[src/rtl/id_pkg.sv]
// Shared definitions for the identifier recogniser and token tracker:
// character classes, token FSM states and the ASCII class boundaries.
package id_pkg;

    typedef enum logic [1:0] {
        CC_LETTER,
        CC_DIGIT,
        CC_SEP
    } char_class_t;

    typedef enum logic {
        ST_GAP,
        ST_IN_TOK
    } tok_state_t;

    localparam logic [7:0] ASCII_UPPER_A    = 8'd65;
    localparam logic [7:0] ASCII_UPPER_Z    = 8'd90;
    localparam logic [7:0] ASCII_LOWER_A    = 8'd97;
    localparam logic [7:0] ASCII_LOWER_Z    = 8'd122;
    localparam logic [7:0] ASCII_UNDERSCORE = 8'd95;
    localparam logic [7:0] ASCII_DIGIT_0    = 8'd48;
    localparam logic [7:0] ASCII_DIGIT_9    = 8'd57;

    function automatic logic is_word_class(input char_class_t cc);
        return cc != CC_SEP;
    endfunction

endpackage

[src/rtl/id_char_class.sv]
// Combinational ASCII classifier: letters (incl. '_'), digits, everything
// else is a separator. Shared with the identifier recogniser.
module id_char_class
    import id_pkg::*;
(
    input  logic [7:0]  i_char,
    output char_class_t o_class
);

    always_comb begin
        o_class = CC_SEP;
        if ((i_char >= ASCII_UPPER_A && i_char <= ASCII_UPPER_Z) ||
            (i_char >= ASCII_LOWER_A && i_char <= ASCII_LOWER_Z) ||
            (i_char == ASCII_UNDERSCORE)) begin
            o_class = CC_LETTER;
        end else if (i_char >= ASCII_DIGIT_0 && i_char <= ASCII_DIGIT_9) begin
            o_class = CC_DIGIT;
        end
    end

endmodule

[src/rtl/id_token_tracker.sv]
// Segments the character stream into tokens at separators and reports accepted
// identifiers. Define ID_TRACK_MAXLEN_EN to keep the longest-identifier register.
module id_token_tracker
    import id_pkg::*;
#(
    parameter int LEN_W = 6,
    parameter int CNT_W = 8
) (
    input  logic             clk,
    input  logic             rst_n,
    input  logic [7:0]       char,
    input  logic             id_ok,
    output logic             tok_valid,
    output logic [LEN_W-1:0] tok_len,
    output logic [CNT_W-1:0] id_count,
    output logic [CNT_W-1:0] rej_count,
    output logic [LEN_W-1:0] max_len
);

    localparam logic [LEN_W-1:0] LEN_MAX = '1;
    localparam logic [LEN_W-1:0] LEN_ONE = {{(LEN_W-1){1'b0}}, 1'b1};
    localparam logic [CNT_W-1:0] CNT_MAX = '1;
    localparam logic [CNT_W-1:0] CNT_ONE = {{(CNT_W-1){1'b0}}, 1'b1};

    char_class_t      w_class;
    logic             w_is_word;
    tok_state_t       r_state;
    tok_state_t       w_next_state;
    logic             w_accept;
    logic             w_reject;
    logic [LEN_W-1:0] r_run_len;
    logic             r_tok_valid;
    logic [LEN_W-1:0] r_tok_len;
    logic [CNT_W-1:0] r_id_count;
    logic [CNT_W-1:0] r_rej_count;

    id_char_class u_char_class (
        .i_char  (char),
        .o_class (w_class)
    );

    assign w_is_word = is_word_class(w_class);

    always_ff @(posedge clk) begin
        if (!rst_n) begin
            r_state <= ST_GAP;
        end else begin
            r_state <= w_next_state;
        end
    end

    // id_ok only matters on the separator that closes a non-empty token.
    always_comb begin
        w_next_state = r_state;
        w_accept     = 1'b0;
        w_reject     = 1'b0;
        case (r_state)
            ST_GAP: begin
                if (w_is_word) begin
                    w_next_state = ST_IN_TOK;
                end
            end
            ST_IN_TOK: begin
                if (!w_is_word) begin
                    w_next_state = ST_GAP;
                    w_accept     = id_ok;
                    w_reject     = !id_ok;
                end
            end
            default: w_next_state = ST_GAP;
        endcase
    end

    always_ff @(posedge clk) begin
        if (!rst_n) begin
            r_run_len   <= '0;
            r_tok_valid <= 1'b0;
            r_tok_len   <= '0;
            r_id_count  <= '0;
            r_rej_count <= '0;
        end else begin
            r_tok_valid <= w_accept;
            r_tok_len   <= w_accept ? r_run_len : '0;

            if (!w_is_word) begin
                r_run_len <= '0;
            end else if (r_state == ST_GAP) begin
                r_run_len <= LEN_ONE;
            end else if (r_run_len != LEN_MAX) begin
                r_run_len <= r_run_len + LEN_ONE;
            end

            if (w_accept && r_id_count != CNT_MAX) begin
                r_id_count <= r_id_count + CNT_ONE;
            end
            if (w_reject && r_rej_count != CNT_MAX) begin
                r_rej_count <= r_rej_count + CNT_ONE;
            end
        end
    end

`ifdef ID_TRACK_MAXLEN_EN
    logic [LEN_W-1:0] r_max_len;

    always_ff @(posedge clk) begin
        if (!rst_n) begin
            r_max_len <= '0;
        end else if (w_accept && r_run_len > r_max_len) begin
            r_max_len <= r_run_len;
        end
    end

    assign max_len = r_max_len;
`else
    assign max_len = '0;
`endif

    assign tok_valid = r_tok_valid;
    assign tok_len   = r_tok_len;
    assign id_count  = r_id_count;
    assign rej_count = r_rej_count;

endmodule
[config.mk]
export PLATFORM = asap7
export DESIGN_NAME = id_token_tracker
export DESIGN_NICKNAME = d
export VERILOG_FILES = /design/src/rtl/id_pkg.sv /design/src/rtl/id_char_class.sv /design/src/rtl/id_token_tracker.sv
export SDC_FILE = /design/constraint.sdc
export NUM_CORES = 1
export LEC_CHECK = 0
export ABC_AREA = 0
export BUFFER_PORTS_ARGS = -buffer_cell BUFx3_ASAP7_75t_R
export CAP_MARGIN = 20
export CORE_MARGIN = 3
export CORE_UTILIZATION = 49
export CORNER = WC
export DETAILED_ROUTE_END_ITERATION = 10
export PLACE_DENSITY_LB_ADDON = 0.12
export SLEW_MARGIN = 5
export SYNTH_ARGS = -nofsm -noshare
export SYNTH_HDL_FRONTEND = slang
export SYNTH_SLANG_ARGS = --single-unit
[constraint.sdc]
# times in ps, capacitances in fF
create_clock -name clk -period 355 [get_ports clk]
set_input_delay 17.75 -clock clk [delete_from_list [all_inputs] [get_ports clk]]
set_output_delay 17.75 -clock clk [all_outputs]
set_load 1 [all_outputs]
---- After elaboration in Yosys (flattened, before gate mapping) ----
Cells that the tools add are included.
word-level totals
  register bits after elaboration ......... 30
  bits in latches ......................... 0
  RAM bits ................................ 0
  bits in read-only memories .............. 0
  input port bits ......................... 11
  output and inout bits ................... 29
  word-level logic and storage cells ...... 42
  memories kept ........................... 0
operators by class
  $add $sub $neg .......................... 3
  $mul .................................... 0
  div/mod/pow operators ................... 0
  order comparisons ....................... 6
  equality and inequality tests ........... 6
  shift-type cells ........................ 0
  mux-type cells .......................... 9
  bitwise operators ....................... 0
  reductions and logical operators ........ 11
operators with widths
  cell                 number
  $add 8x1->8 const B  2
  $ge 8x7->1 const B   2
  $le 8x7->1 const B   2
  $ne 8x8->1 const B   2
  $eq 8x7->1 const B   1
  $ge 8x6->1 const B   1
  $le 8x6->1 const B   1
  $mux 1               7
  $add 6x1->6 const B  1
  $ne 6x6->1 const B   1
  $logic_and 1x1->1    5
  $mux 2               2
  $reduce_and 2->1     2
  $reduce_and 3->1     1
  $logic_or 1x1->1     2
  $ne 2x1->1 const B   1
  $ne 2x2->1 const B   1
  $logic_not 1->1      1

---- Logic depth before layout (Yosys ltp) ----
Gate-level depths: netlist of run 1.
  depth after elaboration ................. 9
  gate-level depth with buffers ........... 6
  mapped depth without buffers ............ 5

---- Hierarchy ----
From an unflattened synthesis of run 1, not the netlist that was laid out.
second synthesis, totals
  cells, all modules ...................... 190
  area, all modules ....................... 22.147 sq um
modules (own cells, without submodules)
  module            times used  cells an instance  area each (sq um)  seq. area each (sq um)
  id_token_tracker  1           176                20.879             8.748
  id_char_class     1           14                 1.268              0.000

---- Worst setup path after synthesis of run 1 ----
No wires, ideal clock.
  path type ............................... reg-to-reg
  start ................................... register r_rej_count[4] (netlist: rej_count[4])
  end ..................................... register r_rej_count[3] (netlist: rej_count[3])
  setup time .............................. 29.5 ps
  data arrival time ....................... 364.2 ps
  required time ........................... 325.5 ps
  setup slack ............................. -38.8 ps
  cell stages (with the launch flop) ...... 6
  path buffers ............................ 0
  period minus slack after synthesis ...... 393.8 ps
  cells stage by stage .................... DFFHQNx1 -> OR5x1 -> OR4x1 -> AND5x1 -> NAND2x1 -> AND3x1
between the ends
  longest elaborated chain between the ends .. 2
ends and longest elaborated chain
  element                 RTL line                text
  start, declared         id_token_tracker.sv:35  logic [CNT_W-1:0] r_rej_count;
  start signal, assigned  id_token_tracker.sv:97  r_rej_count <= r_rej_count + CNT_ONE;
  $ne 8x8->1              id_token_tracker.sv:96  if (w_reject && r_rej_count != CNT_MAX) begin
  $logic_and 1x1->1       id_token_tracker.sv:96
No other way between the ends.
A chain may end at the register's enable or synchronous reset.

---- Worst setup path in the final report of run 1 ----
  start ................................... register r_rej_count[2] (netlist: rej_count[2])
  end ..................................... register r_rej_count[3] (netlist: rej_count[3])
between the ends
  longest elaborated chain between the ends .. 2
  elaborated cells between the ends (all ways) .. 3
  classes of those cells .................. add/sub: 1; eq/ne: 1; reduce/logical: 1
ends and longest elaborated chain
  element
  branches (longest 2 deep; another with $add 8x1->8)
Several ways; the timed one is not identified.

==> flow_summary.ini, run 1 <==
[setup_path]
crit_path_start_kind = register
reg2reg_depth = 5
required_ps = 416
reg2reg_from = rej_count[2]
endpoint_kind = register
critPathKind = register to register
cp_max_fo = 5
cp.arrival_ps = 426
reg2reg_to = rej_count[3]
r2r_slack_ps = -10

[clock_tree]
cts_root_buf = BUFx2
numCtsBuffers = 5
cts_tree = built
htreeDepth = 2
worstSkewPairLatency_ps = 77
cts.sinks = 30
clk_pin_slew_ps = 47
clock_path_buffers = 2

[floorplanning]
fp-row-count = 24
ios = 40
coreArea_um2 = 43.7
die_h_um = 12.8
dieArea_um2 = 163
die_x_um = 12.8
initial_core_util = 0.516

[routing]
m2_length_um = 164
ant_nets = 0
dr_total_vias = 1717
drc = 0
drtIter0Drc = 32
routed_wl_um = 483
first_pass_iters = 3
wl_per_cell_um = 1.65
wl_m3_um = 223
routed.top_layer = M5
via_per_inst = 5.88
wl_m4_um = 79

[placement]
port_buffers = 33
routabilityCongestion = 0.525
dp_hpwl_um = 403
dpl_worst_slack_ps = -10.4

[sta]
fmax_ghz = 2.74
tightest_slew_ps = 108
setup_ws_ps = -10.3
setup_viol = 11
skew_ps = 7.20
slew_viol_final = 0
min_period_ps = 365
rsz0062_at_grt = true
relSlewSlack = 0.662
timing_hold_violations_final = 0
timing.final.crit_share = 1.03

[pwr]
leakage_uw = 0.403
powerDensity_mw_per_mm2 = 5750
max-vdd-ir-drop_mv = 1.70

[worst_hold_path]
min_path_type = input port to register
hold-path-endpoint = rej_count[2]
hold_depth = 3
min_from = rst_n

[cells_and_area]
layout.nets = 254
layout-drive-gt1-share = 0.381
antennaDiodeCount = 0
fillers = 249
finalCoreUtilization = 0.670
areaGrowthSynthToFinish_pct = 29.8

[outcome]
status = finished, violations left
violations = setup timing

[run]
drv_cap = 0

[yosys]
ys_seq_area_frac = 0.388
yosysWarnings = 1
synth_seq_cells = 30
synth_cell_types = 29
netlist_instances = 187
synth_area_um2 = 22.6
syn_area_per_cell_um2 = 0.121

[global_route]
first_global_vias = 1673
grt_pass1_wl_um = 778
grt_max_degree = 18
grtUsageTotal = 0.0370
grt_overflow = 0
-- routing by layer --
metal  track usage  up-vias
M7               0        -
M6               0        0
M5          0.0125        0
M4          0.0343       23
M3          0.0722       80
M2          0.0627      878
M1               -      736
-- flip-flops by register name (all words and copies together) (netlist names) --
name	cells
id_count	8
r_run_len	6
r_state	1
rej_count	8
tok_len	6
tok_valid	1
-- logic make-up (layout without fill, tap and decap cells) --
kind of cell,Yosys count,in the layout,synth area share
flops,30,30,0.388
other cells,1,6,0.00194
compound gates,28,28,0.155
xor+xnor,1,1,0.00711
buf+inv,48,100,0.116
simple gates,79,79,0.332
-- cell type report --
class / instances / area [um^2] / share of cell area
clock buffer: 8 / 1.12 / 0.0383
inverter: 35 / 1.55 / 0.0528
multi-input combinational: 108 / 11.3 / 0.387
sequential: 30 / 8.75 / 0.299
tap: 48 / 1.40 / 0.0478
tie: 6 / 0.262 / 0.00896
timing repair buffer: 57 / 4.87 / 0.166
-- report_power, final --
group	leakage (uW)	total [uW]	internal [uW]	switching (uW)
sequential	0.0755	79.2	78.8	0.317
clock	0.0207	75.1	46.5	28.6
combinational	0.307	14.1	6.27	7.50
-- worst max-delay path, stage by stage, from the launching register on --
cell and delay (ps):
DFFHQNx1 89, OR5x1 81, OR4x1 75, AND5x2 50, NAND2x1 18, AND3x1 37
-- how the worst max path moves through the flow --
stage          slack, ps          from            to  cells after the start
3_5_place_dp         -10  rej_count[2]  rej_count[3]                      5
2_1_floorplan        -24  rej_count[4]  rej_count[3]                      5
3_3_place_gp          -1  rej_count[2]  rej_count[3]                      5
5_1_grt              -20  rej_count[2]  rej_count[3]                      5
6_report             -10  rej_count[2]  rej_count[3]                      5
4_1_cts              -10   id_count[3]   id_count[6]                      5
-- cell usage after synthesis (all sizes together) --
| cell | instances | area [um^2] |
|---|---|---|
| AND3 | 21 | 1.84 |
| NOR2 | 11 | 0.962 |
| OA21 | 4 | 0.408 |
| OAI21 | 2 | 0.233 |
| AND4 | 6 | 0.627 |
| OR4 | 6 | 0.642 |
| OR5 | 7 | 0.846 |
| AO31 | 2 | 0.467 |
| AND2 | 6 | 0.525 |
| AO21 | 9 | 0.787 |
| DFFHQN | 30 | 8.75 |
| AOI221 | 2 | 0.408 |
| BUF | 13 | 1.09 |
| AND5 | 2 | 0.233 |
| OA31 | 1 | 0.219 |
| OR2 | 2 | 0.175 |
| INV | 35 | 1.53 |
| XOR2 | 1 | 0.160 |
| OR3 | 6 | 0.525 |
| TIELO | 1 | 0.0437 |
| AOI21 | 4 | 0.467 |
| AO221 | 1 | 0.160 |
| NAND2 | 11 | 0.962 |
| OA211 | 3 | 0.350 |
| NAND3 | 1 | 0.160 |
-- cells in the final DEF, fill, tap and decap left out --
master,netlist,layout
AO31x2,2,2
AND4x2,1,2
OA31x2,1,1
DFFHQNx1,30,30
BUFx4f,0,1
OAI21x1,2,2
AND3x1,21,21
OR4x2,2,2
OR2x2,2,2
AO21x1,9,9
NAND3x1,1,1
AND5x2,0,1
AND4x1,5,4
NAND2x1,11,11
AND2x2,6,6
AO221x2,1,1
OR5x2,2,2
NOR2x1,11,11
TIELOx1,1,6
BUFx2,11,25
BUFx3,0,34
OA211x2,3,3
BUFx6f,2,3
BUFx24,0,1
INVx2,0,1
AOI221x1,2,2
OR5x1,5,5
AND5x1,2,1
XOR2x2,1,1
OR4x1,4,4
OA21x2,4,4
BUFx10,0,1
OR3x1,6,6
AOI21x1,4,4
INVx1,35,34
-- through the flow --
step	TNS, ps	hold WS [ps]	instances	instance area, um^2	power, uW
2_1_floorplan	-124	20.6	192	23.0	91.4
3_3_place_gp	-2.20	71.2	282	28.0	96.3
3_5_place_dp	-57.4	72.5	282	28.0	96.5
4_1_cts	-49.9	6.82	292	29.3	169
5_1_grt	-166	4.61	292	29.3	172
6_report	-42.0	7.57	292	29.3	168
-- repair_timing --
action,4_1_cts,5_1_grt
resized for setup,2,1
hold buffers,1,0
pin swaps,8,9
setup endpoints to repair,11,14
setup buffers,1,0
endpoints found under the hold margin,13,0
Power figures use the tool's default switching activity.
==> inputs of run 2 (changes only) <==
--- a/config.mk
+++ b/config.mk
@@ -12,7 +12,9 @@
 export CORE_UTILIZATION = 49
 export CORNER = WC
 export DETAILED_ROUTE_END_ITERATION = 10
-export PLACE_DENSITY_LB_ADDON = 0.12
+export GPL_ROUTABILITY_DRIVEN = 0
+export PLACE_DENSITY = 0.77
+export SKIP_CTS_REPAIR_TIMING = 1
 export SLEW_MARGIN = 5
 export SYNTH_ARGS = -nofsm -noshare
 export SYNTH_HDL_FRONTEND = slang
==> flow_summary.ini, run 2 (same netlist as run 1, synthesis figures left out) <==
[setup_path]
endpoint_kind = register
path_delay_family = simple AND/OR/NAND/NOR gates
cp_cell_sequence = OR5x1 -> OR4x1 -> AND4x2 -> NAND2x1 -> AND3x1
cp_max_fo = 5
critPathKind = register to register
cp.arrival_ps = 424
cp_slowest_stage_delay_ps = 90
crit_path_start_kind = register
slowest_stage = DFFHQNx1
required_ps = 409
critical_path_buf_inv_count = 0

[cells_and_area]
finalInstanceArea_um2 = 29.0
antennaDiodeCount = 0
fillers = 246
layout-drive-gt1-share = 0.386
fin_cells = 294
layout_common_cells = INVx1 (35), BUFx3 (34), DFFHQNx1 (30)
layout.nets = 256
mostFrequentLayoutCell = INVx1
regArea_um2 = 8.75
areaGrowthSynthToFinish_pct = 28.5
multi_input_area_um2 = 11.4

[routing]
drc = 0
wl_per_cell_um = 1.70
first_pass_iters = 4
routed_wl_um = 501
wl_m3_um = 246
via_per_inst = 6.11
m2_length_um = 164
ant_nets = 0
dr_total_vias = 1795
drtIter0Drc = 74
wl_m4_um = 63

[floorplanning]
die_x_um = 12.8
ios = 40
coreArea_um2 = 43.7
fp-row-count = 24
initial_core_util = 0.516
die_h_um = 12.8
dieArea_um2 = 163

[placement]
dpl_cell_area_um2 = 27.9
placedCellCount = 282
dp_hpwl_um = 413
port_buffers = 33

[clock_tree]
numCtsBuffers = 5
worstSkewPairLatency_ps = 75
htreeDepth = 2
clk_pin_slew_ps = 45
cts_root_buf = BUFx2
cts_tree = built
clock_path_buffers = 2
cts.sinks = 30

[global_route]
grt_max_degree = 18
grtUsageTotal = 0.0370
first_global_vias = 1698
grt_overflow = 0
grt_pass1_wl_um = 778

[sta]
slew_viol_final = 0
setup_ws_ps = -14.3
fmax_ghz = 2.71
timing.final.crit_share = 1.04
timing_hold_violations_final = 0
relSlewSlack = 0.648
finalHoldWorstSlack_ps = 11.2
setup_viol = 10
rsz0062_at_grt = true
skew_ps = 6.24
finalSetupTns_ps = -88.7
min_period_ps = 369
tightest_slew_ps = 113

[pwr]
max-vdd-ir-drop_mv = 1.24
powerDensity_mw_per_mm2 = 5050
fin_total_pwr_uw = 146
leakage_uw = 0.394

[outcome]
status = finished, violations left
violations = setup timing

[worst_hold_path]
min_path_type = input port to register

[run]
drv_cap = 0
==> run 2: final timing paths <==
check	start	to	slack, ps	depth (start not counted)
min reg2reg	id_count[7]	id_count[7]	86	1
max reg2reg	id_count[3]	id_count[2]	-14	5
min	rst_n	rej_count[2]	11	3
max	id_count[3]	id_count[2]	-14	5
==> run 2: worst register-to-register path, stage delays in order, from the launching register on <==
cell and delay [ps]:
DFFHQNx1 90, OR5x1 86, OR4x1 78, AND4x2 43
NAND2x1 17, AND3x1 37
==> run 2: routing by layer <==
layer	track usage	part of all wire	vias up
M3	0.0750	0.49	102
M5	0.0145	0.054	0
M7	0	0	-
M4	0.0271	0.13	31
M1	-	-	740
M2	0.0645	0.33	922
M6	0	0	0
==> run 2: where the power goes <==
part | switching (uW) | total [uW] | internal (uW)
Combinational | 7.62 | 14.5 | 6.56
Clock | 26.2 | 52.7 | 26.5
Sequential | 0.316 | 79.3 | 78.9
Total | 34.1 | 146 | 112
==> run 2: final cells by class <==
cell class	instances	share of cell area
Clock buffer	8	0.0261
Inverter	35	0.0528
Multi-Input combinational cell	108	0.392
Sequential cell	30	0.302
Tap cell	48	0.0483
Tie cell	6	0.00905
Timing Repair Buffer	59	0.170
==> run 2: through the flow <==
step / setup slack (ps) / utilization
2_1_floorplan: -23.6 / -
3_3_place_gp: -6.86 / 0.638
3_5_place_dp: -11.0 / 0.638
4_1_cts: -12.7 / 0.656
5_1_grt: -24.0 / 0.663
6_report: -14.3 / 0.663
